[config.mk]
export PLATFORM = asap7
export DESIGN_NAME = lii_egress_packetizer
export DESIGN_NICKNAME = d
export VERILOG_FILES = /design/src/rtl/lii_pkg.sv /design/src/rtl/lii_sync_fifo.sv /design/src/rtl/lii_egress_packetizer.sv
export SDC_FILE = /design/constraint.sdc
export NUM_CORES = 1
export LEC_CHECK = 0
export ABC_AREA = 0
export BUFFER_PORTS_ARGS = -buffer_cell BUFx2_ASAP7_75t_R
export CAP_MARGIN = 20
export CELL_PAD_IN_SITES_DETAIL_PLACEMENT = 0
export CELL_PAD_IN_SITES_GLOBAL_PLACEMENT = 1
export CORE_MARGIN = 1
export CORE_UTILIZATION = 54
export CORNER = WC
export DETAILED_ROUTE_END_ITERATION = 8
export PLACE_DENSITY_LB_ADDON = 0.1
export SYNTH_ARGS = -nofsm -noshare
export SYNTH_HDL_FRONTEND = slang
export SYNTH_SLANG_ARGS = --single-unit
[constraint.sdc]
# times in ps, capacitances in fF
create_clock -name aclk -period 1010 [get_ports aclk]
set_input_delay 50.5 -clock aclk [delete_from_list [all_inputs] [get_ports aclk]]
set_output_delay 50.5 -clock aclk [all_outputs]
set_load 1 [all_outputs]
[src/rtl/lii_pkg.sv]
// ---------------------------------------------------------------------------
// lii_pkg
//   Shared definitions for LII fabric blocks: default packing width, the
//   8-bit node-ID type, the node IDs of the kernels wired to the fabric and
//   the egress packetizer state encoding.
// ---------------------------------------------------------------------------
package lii_pkg;

    localparam int LII_PW = 128;

    typedef logic [7:0] node_id_t;

    localparam node_id_t CONV4_ID = 8'd4;
    localparam node_id_t CONV5_ID = 8'd5;
    localparam node_id_t CONV6_ID = 8'd6;

    typedef enum logic {
        ST_IDLE = 1'b0,
        ST_SEND = 1'b1
    } pkt_state_t;

endpackage

[src/rtl/lii_sync_fifo.sv]
// ---------------------------------------------------------------------------
// lii_sync_fifo
//   Single-clock first-word-fall-through FIFO, PW bits x DEPTH entries.
//   The head entry is presented combinationally on rd_data whenever the FIFO
//   is non-empty, so a consumer can pop it in the same cycle it sees it.
// Ports
//   clk      in   1                 clock, rising edge
//   srst     in   1                 synchronous active-high reset (pointers, count)
//   wr_data  in   PW                data to write
//   wr_en    in   1                 write request (ignored when full)
//   rd_en    in   1                 pop request (ignored when empty)
//   rd_data  out  PW                head entry
//   full     out  1                 count == DEPTH
//   count    out  $clog2(DEPTH)+1   fill level
// ---------------------------------------------------------------------------
module lii_sync_fifo
    import lii_pkg::*;
#(
    parameter int PW    = LII_PW,
    parameter int DEPTH = 16
) (
    input  logic                     clk,
    input  logic                     srst,
    input  logic [PW-1:0]            wr_data,
    input  logic                     wr_en,
    input  logic                     rd_en,
    output logic [PW-1:0]            rd_data,
    output logic                     full,
    output logic [$clog2(DEPTH):0]   count
);

    localparam int AW = $clog2(DEPTH);
    localparam int CW = AW + 1;

    logic [PW-1:0] mem_reg [DEPTH];
    logic [AW-1:0] wr_ptr_reg;
    logic [AW-1:0] rd_ptr_reg;
    logic [CW-1:0] count_reg;
    logic [CW-1:0] count_next;
    logic          do_wr;
    logic          do_rd;
    logic          empty;

    assign full  = (count_reg == CW'(DEPTH));
    assign empty = (count_reg == '0);
    assign do_wr = wr_en & ~full;
    assign do_rd = rd_en & ~empty;

    always_comb begin
        count_next = count_reg;
        case ({do_wr, do_rd})
            2'b10:   count_next = count_reg + 1'b1;
            2'b01:   count_next = count_reg - 1'b1;
            default: count_next = count_reg;
        endcase
    end

    // Storage carries no reset: stale contents are unreachable once the
    // pointers are cleared.
    always_ff @(posedge clk) begin
        if (do_wr) begin
            mem_reg[wr_ptr_reg] <= wr_data;
        end
    end

    // DEPTH is a power of two, so the pointers wrap by natural overflow.
    always_ff @(posedge clk) begin
        if (srst) begin
            wr_ptr_reg <= '0;
            rd_ptr_reg <= '0;
            count_reg  <= '0;
        end else begin
            if (do_wr) wr_ptr_reg <= wr_ptr_reg + 1'b1;
            if (do_rd) rd_ptr_reg <= rd_ptr_reg + 1'b1;
            count_reg <= count_next;
        end
    end

    assign rd_data = mem_reg[rd_ptr_reg];
    assign count   = count_reg;

endmodule

[src/rtl/lii_egress_packetizer.sv]
// ---------------------------------------------------------------------------
// lii_egress_packetizer
//   Buffers kernel output beats and emits them onto the LII fabric as
//   gap-free bursts of BURST beats (tlast on the final beat), stamped with
//   fixed source/destination node IDs. A flush pulse drains a partial burst
//   at end of layer. A burst is only started once all of its beats are
//   resident, so m_tvalid never drops mid-burst.
// Ports
//   aclk, arst          clock / synchronous active-high reset
//   s_tdata/tvalid/tready  upstream beat stream from the kernel wrapper
//   flush               one-cycle pulse: send buffered remainder as short burst
//   m_tdata/tvalid/tready/tlast  fabric beat stream
//   m_src, m_dst        constant SRC_ID / DST_ID
//   occupancy           FIFO fill level
//   bursts_sent         completed-burst counter, wraps
// ---------------------------------------------------------------------------
module lii_egress_packetizer
    import lii_pkg::*;
#(
    parameter int       PW     = LII_PW,
    parameter int       DEPTH  = 16,
    parameter int       BURST  = 8,
    parameter node_id_t SRC_ID = CONV5_ID,
    parameter node_id_t DST_ID = CONV6_ID
) (
    input  logic                     aclk,
    input  logic                     arst,
    input  logic [PW-1:0]            s_tdata,
    input  logic                     s_tvalid,
    output logic                     s_tready,
    input  logic                     flush,
    output logic [PW-1:0]            m_tdata,
    output logic                     m_tvalid,
    input  logic                     m_tready,
    output logic                     m_tlast,
    output node_id_t                 m_src,
    output node_id_t                 m_dst,
    output logic [$clog2(DEPTH):0]   occupancy,
    output logic [15:0]              bursts_sent
);

    localparam int OW = $clog2(DEPTH) + 1;
    localparam int LW = $clog2(BURST) + 1;
    localparam logic [OW-1:0] BURST_OCC = OW'(BURST);
    localparam logic [LW-1:0] BURST_LEN = LW'(BURST);

    pkt_state_t    state_reg, state_next;
    logic [LW-1:0] beat_cnt_reg, beat_cnt_next;
    logic [LW-1:0] burst_len_reg, burst_len_next;
    logic          flush_pend_reg, flush_pend_next;
    logic [15:0]   bursts_reg, bursts_next;
    logic          ready_en_reg;   // holds s_tready low until the cycle after reset
    logic          fifo_full;
    logic          push;
    logic          pop;

    assign s_tready = ready_en_reg & ~fifo_full;
    assign push     = s_tvalid & s_tready;
    assign pop      = m_tvalid & m_tready;

    lii_sync_fifo #(
        .PW    (PW),
        .DEPTH (DEPTH)
    ) u_fifo (
        .clk     (aclk),
        .srst    (arst),
        .wr_data (s_tdata),
        .wr_en   (push),
        .rd_en   (pop),
        .rd_data (m_tdata),
        .full    (fifo_full),
        .count   (occupancy)
    );

    // State register and counters
    always_ff @(posedge aclk) begin
        if (arst) begin
            state_reg      <= ST_IDLE;
            beat_cnt_reg   <= '0;
            burst_len_reg  <= BURST_LEN;
            flush_pend_reg <= 1'b0;
            bursts_reg     <= '0;
            ready_en_reg   <= 1'b0;
        end else begin
            state_reg      <= state_next;
            beat_cnt_reg   <= beat_cnt_next;
            burst_len_reg  <= burst_len_next;
            flush_pend_reg <= flush_pend_next;
            bursts_reg     <= bursts_next;
            ready_en_reg   <= 1'b1;
        end
    end

    // Next-state logic. Burst start decisions look only at the registered
    // occupancy, so the first beat is valid the cycle after the decision.
    always_comb begin
        state_next      = state_reg;
        beat_cnt_next   = beat_cnt_reg;
        burst_len_next  = burst_len_reg;
        flush_pend_next = flush_pend_reg;
        bursts_next     = bursts_reg;
        case (state_reg)
            ST_IDLE: begin
                if (occupancy >= BURST_OCC) begin
                    // Full bursts go first; a pending flush waits for the remainder.
                    state_next     = ST_SEND;
                    burst_len_next = BURST_LEN;
                    beat_cnt_next  = '0;
                end else if (flush_pend_reg && (occupancy != '0)) begin
                    state_next      = ST_SEND;
                    burst_len_next  = LW'(occupancy);
                    beat_cnt_next   = '0;
                    flush_pend_next = 1'b0;
                end else if (flush_pend_reg) begin
                    // Nothing buffered: the flush is a no-op.
                    flush_pend_next = 1'b0;
                end
            end
            ST_SEND: begin
                if (pop) begin
                    if (m_tlast) begin
                        state_next    = ST_IDLE;
                        beat_cnt_next = '0;
                        bursts_next   = bursts_reg + 16'd1;
                    end else begin
                        beat_cnt_next = beat_cnt_reg + 1'b1;
                    end
                end
            end
            default: state_next = ST_IDLE;
        endcase
        // A new pulse always wins so it is never lost to a same-cycle clear.
        if (flush) begin
            flush_pend_next = 1'b1;
        end
    end

    // Outputs
    always_comb begin
        m_tvalid = (state_reg == ST_SEND);
        m_tlast  = (state_reg == ST_SEND) && (beat_cnt_reg == (burst_len_reg - 1'b1));
    end

    assign m_src       = SRC_ID;
    assign m_dst       = DST_ID;
    assign bursts_sent = bursts_reg;

endmodule

==> results of run 1 <==
-- cells by family after synthesis --
logic type | share of synthesized area [%]
AOI/OAI and AO/OA | 25.7
and+or+nand+nor | 22.2
DFF | 43.1
buffers and inverters | 8.82
xor gates and xnor gates | 0.170
adders and majority gates | 0.0289
other | 0.00619
-- worst paths after layout --
check,startpoint,slack (ps),to
max,flop,101,m_tdata[58]
min,s_tdata[3],19,u_fifo.mem_reg[5][3]
max reg2reg,u_fifo.count[3],236,u_fifo.mem_reg[10][17]
min reg2reg,u_fifo.mem_reg[0][34],97,u_fifo.mem_reg[0][34]
-- final cells by class --
type                    count  area share [%]
repair buffers            970            5.23
well taps                 569            1.11
tie cells                  16          0.0469
clock buffers             183            4.38
flip-flops and latches   2092            40.8
inverters                 905            2.66
multi-input cells        7228            45.5
clock inverters            39           0.251
-- critical path, cell delays in order (launching register included) --
cell      delay, ps
DFFHQNx3        188
BUFx6f           82
BUFx5            91
OA211x2         109
OR3x1            45
OA211x2          55
AO21x1           39
BUFx2            34
-- power by group through the flow --
stage	sequential, W	combinational [W]	clock [W]
2_1_floorplan	0.00240	0.000672	0
3_3_place_gp	0.00242	0.000781	0
3_5_place_dp	0.00242	0.000785	0
4_1_cts	0.00236	0.000816	0.00186
5_1_grt	0.00237	0.000859	0.00192
6_report	0.00236	0.000816	0.00185
-- metrics by stage --
step	hold WS [ps]	cell area (um2)	setup slack [ps]
floorplan	63.2	1410	473
global placement	93.8	1390	289
detailed placement	93.1	1390	275
CTS	0.0806	1490	114
finish	19.3	1490	101
global route	3.88	1490	71.6
-- metal layers --
| metal | track usage (%) | part of all wire, % | vias up |
|---|---|---|---|
| M2 | 35.3 | 42 | 55400 |
| M4 | 2.08 | 9.0 | 432 |
| M3 | 27.9 | 48 | 5188 |
| M6 | 0 | 0.0090 | 0 |
| M7 | 0 | 0 | - |
| M1 | - | - | 37200 |
| M5 | 1.45 | 1.5 | 2 |
-- cells in the mapped netlist, drive strengths merged --
cell,n
AND2,178
AND3,158
AND4,10
AND5,5
AO21,1747
AO211,3
AO221,8
AO31,3
AO32,6
AOI21,21
AOI211,8
BUF,1042
DFFHQN,2092
FA,2
INV,905
NAND2,1569
NOR2,1209
NOR3,1
OA21,872
OA211,876
OAI21,95
OAI22,5
OR2,128
OR3,286
OR4,10
OR5,13
TIEHI,1
TIELO,1
XNOR2,9
XOR2,6
-- cells in the final DEF, fill, tap and decap left out, drive strengths merged --
master,Yosys,final
DFFHQN,2092,2092
AO21,1747,1747
NAND2,1569,1569
NOR2,1209,1209
BUF,1042,1153
INV,905,942
OA211,876,876
OA21,872,872
OR3,286,286
AND2,178,178
AND3,158,158
OR2,128,128
OAI21,95,95
AOI21,21,21
OR5,13,13
TIELO,1,12
OR4,10,10
AND4,10,10
XNOR2,9,9
AO221,8,8
AOI211,8,8
XOR2,6,6
AO32,6,6
OAI22,5,5
AND5,5,5
TIEHI,1,4
AO211,3,3
AO31,3,3
FA,2,2
CKINVDC,0,2
NOR3,1,1
==> reports/summary.txt, run 1 <==
CORE AREA = 0.00261 mm2
CTS H-tree depth = 3
crit-path max FO = 71
outcome = complete, but fails checks
cell-internal power = 0.00385 W
min-delay worst type = input pin to flop
DR WL M4 = 3.02 mm
area of the multi-input gates = 679 um2
Critical Path RT = 960 ps
die height = 53.2 um
Slew headroom = -1.71%
worst hold stages = 5
clk sinks = 2092
Psw = 0.00116 W
synthesis-to-finish area growth = 5.63%
Final Cycle Share = 90.0%
Leak = 18900 nW
CTS tree = done
CTS buffer count = 118
initial core utilization = 54.2%
dpl cells = 11300
Yosys cell types = 40
clock root buffer = BUFx16f
Post-Synthesis Cells = 11300
max reg flops = 2048
vias in the first global route = 85500
Nets = 11500
top cells by area, synth = DFFHQNx1 43%, AO21x1 11%, NAND2x1 9.7%
top-area cell type share of the netlist area = 43.1%
Synth warnings = 1
fill count = 13600
Row Count = 189
max-cap violations = 0
Tot GR Track Use = 13.7%
final hold viol count = 0
Setup-failing EPs final = 0
Startpoint Class = flop
Via density = 8.18
Pre-Repair DR Iteration Count = 4
Clock power frac = 36.9%
dpl hpwl = 19.1 mm
Critical Path End Type = primary output
fmax = 1100 MHz
die area = 0.00283 mm2
Ant. Diodes = 0
Worst-Skew Late Latency = 152 ps
IO Pins = 301
Crit Path Class = flop to primary output
Max Buffers Root-to-Sink = 3
Final Non-Filler Cells = 12000
antenna-violating nets left = 0
Setup Fix Bufs, Post-CTS = 0
Total Power = 0.00503 W
Final Util = 57.2%
total number of vias = 98100
first-pass GRT wire length = 49.5 mm
Mapped Avg Cell Area = 0.125 um2
PD cells = 3370 mW/mm2
DRT iter0 DRCs = 2183
pin count of the biggest net entering global routing = 87
M2 wire length = 14.0 mm
Slew @ Worst Pin = 325 ps
post-synthesis sequential area ratio = 43.1%
RSZ-0062 raised after global routing = no
die width = 53.2 um
Layout Skew = 19.5 ps
share of layout cells above drive strength 1 = 28.8%
global placer's final weighted congestion = 0.556
failing checks = max-slew violations
FF-to-FF path depth = 7
port bufs = 284
Net Sw Frac = 23.1%
Yosys top cell by area = DFFHQNx1
M3 WL = 16.0 mm
Synth Cell Area = 0.00141 mm2
Comb pwr share = 16.2%
Reg clk slew, reported paths = 23 ps
PostCTS Resize Cnt = 0
Worst EP arrival = 858 ps
maximum VDD drop = 2.03 mV
WL final = 33.5 mm
storage element area = 610 um2
hold_buf cts = 434
Flop pwr share = 46.9%
FF+latch count, synth = 2092
fin. max-slew vios = 10
fin crit period = 909 ps
drt drc = 0
final setup TNS = 0 ps
total grt overflow = 0
post-DR wirelength/cell = 2.79 um
(Power assumes the default switching activity.)
==> run 2: changes to the inputs <==
--- a/config.mk
+++ b/config.mk
@@ -15,6 +15,7 @@
 export CORNER = WC
 export DETAILED_ROUTE_END_ITERATION = 8
 export PLACE_DENSITY_LB_ADDON = 0.1
+export RECOVER_POWER = 100
 export SYNTH_ARGS = -nofsm -noshare
 export SYNTH_HDL_FRONTEND = slang
 export SYNTH_SLANG_ARGS = --single-unit
==> reports/summary.txt, run 2 (same netlist as run 1, synthesis figures left out) <==
M3 WL = 16.0 mm (unchanged)
Slew headroom = -76.8% (-75 points)
worst hold stages = 5 (unchanged)
Final Cycle Share = 94.2% (+4.3 points)
FF-to-FF path depth = 7 (unchanged)
Psw = 0.00116 W (about the same)
Worst EP arrival = 1084 ps (+226 ps)
DRT iter0 DRCs = 2239 (+2.6%)
initial core utilization = 54.2% (unchanged)
Max Buffers Root-to-Sink = 3 (unchanged)
Via density = 8.17 (-0.13%)
CP max stage cell = BUFx2
Nets = 11500 (unchanged)
Reg2Reg Capture Point = u_fifo.mem_reg[2][85]
fin crit period = 952 ps (+43.3 ps)
Critical Path End Type = flop
first-pass GRT wire length = 49.5 mm (unchanged)
Total Power = 0.00503 W (about the same)
max-cap violations = 0 (unchanged)
Slew @ Worst Pin = 566 ps (+240 ps)
WL final = 33.5 mm (about the same)
synthesis-to-finish area growth = 5.31%
Row Count = 189 (unchanged)
die width = 53.2 um (unchanged)
M2 wire length = 13.9 mm (-0.16%)
commonest non-fill, non-tap cell in the layout = DFFHQNx1
maximum VDD drop = 2.04 mV (about the same)
Reg2Reg Setup Slack = 58 ps (-178 ps)
Reg clk slew, reported paths = 25 ps (+2 ps)
Ant. Diodes = 0 (unchanged)
WHS Endpoint = u_fifo.mem_reg[5][40]
Hold Path Origin = s_tdata[40]
hold_buf cts = 434 (unchanged)
Critical Path RT = 1142 ps (+182 ps)
fin. max-slew vios = 2353 (+2343)
total number of vias = 98000 (-0.13%)
die area = 0.00283 mm2 (unchanged)
max reg flops = 2048 (unchanged)
worst-path cell chain = AND4x1 -> AOI211x1 -> BUFx2 -> AND4x1 -> BUFx2 -> NOR2x1 -> AO21x1
clock root buffer = BUFx16f
Worst-Skew Late Latency = 151 ps (about the same)
Clock power frac = 36.9% (about the same)
Setup Fix Bufs, Post-CTS = 0 (unchanged)
min-delay worst type = input pin to flop
fill count = 13700 (+0.42%)
IO Pins = 301 (unchanged)
Pre-Repair DR Iteration Count = 4 (unchanged)
pin count of the biggest net entering global routing = 87 (unchanged)
Layout Skew = 18.3 ps (-1.20 ps)
failing checks = max-slew violations
total grt overflow = 0 (unchanged)
Crit Path Class = flop to flop
vias in the first global route = 85500 (unchanged)
crit-path max FO = 51 (-28%)
CTS tree = done
Flop pwr share = 46.9% (about the same)
PnR worst setup slack = 58.2 ps (-43.3 ps)
PD cells = 3380 mW/mm2 (+0.31%)
drt drc = 0 (unchanged)
clk sinks = 2092 (unchanged)
DR WL M4 = 3.03 mm (+0.43%)
Crit path largest cell delay = 222 ps (+33 ps)
CTS buffer count = 118 (unchanged)
post-DR wirelength/cell = 2.79 um (about the same)
final setup TNS = 0 ps (unchanged)
share of layout cells above drive strength 1 = 28.8% (-0.044 points)
antenna-violating nets left = 0 (unchanged)
final hold viol count = 0 (unchanged)
area of the multi-input gates = 679 um2 (about the same)
port bufs = 284 (unchanged)
Net Sw Frac = 23.1% (about the same)
fmax = 1050 MHz (-4.5%)
Startpoint Class = flop
Leak = 18700 nW (-1.2%)
Worst R2R Start = u_fifo.count[3]
cell-internal power = 0.00385 W (about the same)
most frequent cells in the layout = 2088 x DFFHQNx1, 1730 x AO21x1, 1569 x NAND2x1
dpl hpwl = 19.1 mm (unchanged)
Tot GR Track Use = 13.7% (unchanged)
PostCTS Resize Cnt = 0 (unchanged)
CTS H-tree depth = 3 (unchanged)
Setup-failing EPs final = 0 (unchanged)
die height = 53.2 um (unchanged)
dpl ws = 275 ps (unchanged)
storage element area = 610 um2 (about the same)
CORE AREA = 0.00261 mm2 (unchanged)
Comb pwr share = 16.2% (about the same)
RSZ-0062 raised after global routing = no
outcome = complete, but fails checks
global placer's final weighted congestion = 0.556 (unchanged)
[run 2: cell types whose count changed in the layout (fill, tap and decap cells not counted), moves of 2 or more]
cell	delta
AND4x1	+2
AND4x2	-2
BUFx2	+89
BUFx3	-18
BUFx5	-44
BUFx6f	-27
[run 2: worst max path at each step]
stage,startpoint,endpoint,slack [ps],cells past startpoint
detailed placement,u_fifo.count[3],u_fifo.mem_reg[10][17],275,7
global route,flop,m_tdata[31],40,8
finish,u_fifo.count[3],u_fifo.mem_reg[2][85],58,7
floorplan,u_fifo.count[3],u_fifo.count[3],473,11
CTS,flop,m_tdata[72],114,7
global placement,u_fifo.count[3],u_fifo.mem_reg[2][37],289,7
[run 2: area by class of cell]
type	instances	area share, %
Clock inverter	39	0.252
Tap cell	569	1.11
Timing Repair Buffer	970	4.97
Multi-Input combinational cell	7228	45.6
Tie cell	16	0.0470
Inverter	905	2.67
Clock buffer	183	4.39
Sequential cell	2092	41.0
[run 2: worst max-delay path: cells and delay by family (launching register included)]
family                 cells  cell delay, ps
buffers and inverters      2             349
AND/OR/NAND/NOR            3             316
AO/OA/AOI/OAI              2              72
flip-flops                 1             107
[run 2: power by group through the flow]
stage,clock [W],sequential (W),combinational [W]
CTS,0.00186,0.00236,0.000816
floorplan,0,0.00240,0.000672
global placement,0,0.00242,0.000781
finish,0.00185,0.00236,0.000816
global route,0.00192,0.00237,0.000860
detailed placement,0,0.00242,0.000785
[run 2: per-stage QoR]
stage / utilization [%] / instances / area [um2] / hold slack (ps)
floorplan: - / 11300 / 1410 / 63.2
global placement: 53.4 / 11300 / 1390 / 93.8
detailed placement: 53.4 / 11300 / 1390 / 93.1
CTS: 57.2 / 12000 / 1490 / 0.0806
global route: 57.1 / 12000 / 1490 / 3.88
finish: 57.1 / 12000 / 1490 / 19.1
[run 2: per-layer routing]
metal  GRT usage, %  share of wire (%)  vias up
M2             35.3                 42    55200
M7                0                  0        -
M4             2.08                9.0      420
M6                0                  0        0
M5             1.45                1.5        0
M3             27.9                 48     5184
M1                -                  -    37200
==> run 3: changes to the inputs <==
--- a/config.mk
+++ b/config.mk
@@ -11,7 +11,7 @@
 export CELL_PAD_IN_SITES_DETAIL_PLACEMENT = 0
 export CELL_PAD_IN_SITES_GLOBAL_PLACEMENT = 1
 export CORE_MARGIN = 1
-export CORE_UTILIZATION = 54
+export CORE_UTILIZATION = 35
 export CORNER = WC
 export DETAILED_ROUTE_END_ITERATION = 8
 export PLACE_DENSITY_LB_ADDON = 0.1
==> constraint.sdc (replaced) <==
# times in ps, capacitances in fF
create_clock -name aclk -period 1090 [get_ports aclk]
set_input_delay 54.5 -clock aclk [delete_from_list [all_inputs] [get_ports aclk]]
set_output_delay 54.5 -clock aclk [all_outputs]
set_load 1 [all_outputs]
==> reports/summary.txt, run 3 (same netlist as run 1, synthesis figures left out) <==
outcome = complete, but fails checks
failing checks = max-slew violations
WL final = 37.7 mm (+13%)
RSZ-0062 raised after global routing = no
antenna-violating nets left = 0 (unchanged)
synthesis-to-finish area growth = 6.49%
dpl cells = 11500 (+1.1%)
Ant. Diodes = 0 (unchanged)
PD cells = 3200 mW/mm2 (-5.2%)
maximum VDD drop = 1.48 mV (-27%)
Slew headroom = -86.4% (-9.5 points)
clk sinks = 2092 (unchanged)
CTS tree = done
Worst-Skew Late Latency = 165 ps (+14 ps)
CP max stage cell = BUFx2
max-cap violations = 0 (unchanged)
CTS buffer count = 138 (+17%)
Setup Fix Bufs, Post-CTS = 0 (unchanged)
Via density = 7.96 (-2.5%)
max reg flops = 2048 (unchanged)
clock root buffer = BUFx16f
Reg clk slew, reported paths = 20 ps (-5 ps)
die area = 0.00430 mm2 (+52%)
fmax = 958 MHz (-8.9%)
hold_buf cts = 527 (+21%)
Pre-Repair DR Iteration Count = 4 (unchanged)
initial core utilization = 35.1% (-19 points)
dpl hpwl = 21.1 mm (+11%)
vias in the first global route = 86300 (+0.99%)
Leak = 18900 nW (+1.5%)
Worst EP arrival = 1198 ps (+114 ps)
Startpoint Class = flop
Nets = 11600 (+0.86%)
fin crit period = 1044 ps (+92.4 ps)
most frequent cells in the layout = 2088 x DFFHQNx1, 1730 x AO21x1, 1569 x NAND2x1
number of cells on the critical path = 9 (+2)
most frequent CP cell = BUFx2
worst path bufs/invs = 4 (+2)
total grt overflow = 0 (unchanged)
commonest non-fill, non-tap cell in the layout = DFFHQNx1
share of layout cells above drive strength 1 = 29.4% (+0.63 points)
final hold viol count = 0 (unchanged)
PostCTS Resize Cnt = 0 (unchanged)
Crit Path Class = flop to flop
CTS H-tree depth = 4 (+1)
Max Buffers Root-to-Sink = 4 (+1)
critical path's top delay family = buffers and inverters
Crit path largest cell delay = 216 ps (-6 ps)
worst setup path startpoint = u_fifo.count[3]
IO Pins = 301 (unchanged)
global placer's final weighted congestion = 0.538 (-3.3%)
CP endpoint = u_fifo.mem_reg[3][64]
post-DR wirelength/cell = 3.08 um (+11%)
port bufs = 284 (unchanged)
Layout Skew = 13.9 ps (-4.43 ps)
Final Non-Filler Cells = 12200 (+1.9%)
die height = 65.6 um (+23%)
final setup TNS = 0 ps (unchanged)
crit-path max FO = 51 (unchanged)
DRT iter0 DRCs = 1997 (-11%)
Critical Path RT = 1243 ps (+101 ps)
Slew @ Worst Pin = 596 ps (+30.5 ps)
Setup-failing EPs final = 0 (unchanged)
pin count of the biggest net entering global routing = 94 (+8.0%)
drt drc = 0 (unchanged)
die width = 65.6 um (+23%)
Final Cycle Share = 95.8% (+1.6 points)
FF-to-FF path depth = 9 (+2)
Reg2Reg Capture Point = u_fifo.mem_reg[3][64]
CORE AREA = 0.00403 mm2 (+54%)
fin. max-slew vios = 1584 (-33%)
Total Power = 0.00482 W (-4.1%)
Critical Path End Type = flop
worst-path cell chain = AND4x1 -> AOI211x1 -> BUFx2 -> AND4x1 -> BUFx6f -> BUFx2 -> NOR2x1 -> AO21x1 -> BUFx2
Reg2Reg Setup Slack = 46 ps (-12 ps)
Worst R2R Start = u_fifo.count[3]
min-delay worst type = input pin to flop
first-pass GRT wire length = 54.2 mm (+9.3%)
worst hold slack = 31.6 ps (+12.5 ps)
Row Count = 235 (+24%)
total number of vias = 97400 (-0.59%)
Tot GR Track Use = 10.1% (-3.6 points)
## run 3: worst reg2reg max path, stage by stage, from the launching register on
cell	delay, ps
DFFHQNx1	107
AND4x1	66
AOI211x1	59
BUFx2	199
AND4x1	155
BUFx6f	64
BUFx2	243
NOR2x1	68
AO21x1	44
BUFx2	31
## run 3: area by class of cell
cell class	count	area, um2
fill	19300	2520
tap	707	20.6
multi-input combinational	7228	679
clock buffer	218	73.5
sequential	2092	610
inverter	905	39.8
timing repair buffer	1049	79.9
tie	16	0.700
clock inverter	21	2.25
## run 3: per-layer routing
| metal | vias to the layer above | track usage [%] | routed length (um) |
|---|---|---|---|
| M7 | - | 0 | 0 |
| M6 | 0 | 0 | 0 |
| M5 | 0 | 1.34 | 674 |
| M4 | 438 | 1.39 | 2020 |
| M3 | 3644 | 20.6 | 17900 |
| M2 | 56000 | 25.8 | 17100 |
| M1 | 37400 | - | - |
## run 3: power breakdown
part           switching (W)  leakage [nW]  total (W)  internal (W)
clock               0.000681          1660    0.00187       0.00119
sequential          0.000125          6760    0.00218       0.00205
combinational       0.000306         10500   0.000768      0.000451
total                0.00111         18900    0.00482       0.00369
## run 3: how the worst min path moves through the flow
stage / start / endpoint / slack, ps / cells after the start
2_1_floorplan: s_tdata[127] / u_fifo.mem_reg[1][127] / 67 / 1
3_3_place_gp: bursts_sent[14] / bursts_sent[14] / 95 / 1
3_5_place_dp: bursts_sent[14] / bursts_sent[14] / 95 / 1
4_1_cts: s_tdata[80] / u_fifo.mem_reg[4][80] / 0.8 / 4
5_1_grt: s_tdata[80] / u_fifo.mem_reg[8][80] / 18 / 4
6_report: s_tdata[80] / u_fifo.mem_reg[8][80] / 32 / 4
## run 3: through the flow
step / cell area [um2] / worst slack (ps) / utilization, %
5_1_grt: 1510 / 4.10 / 37.4
3_5_place_dp: 1400 / 232 / 34.6
4_1_cts: 1510 / 27.7 / 37.5
6_report: 1510 / 45.7 / 37.4
2_1_floorplan: 1410 / 553 / -
3_3_place_gp: 1400 / 225 / 34.6
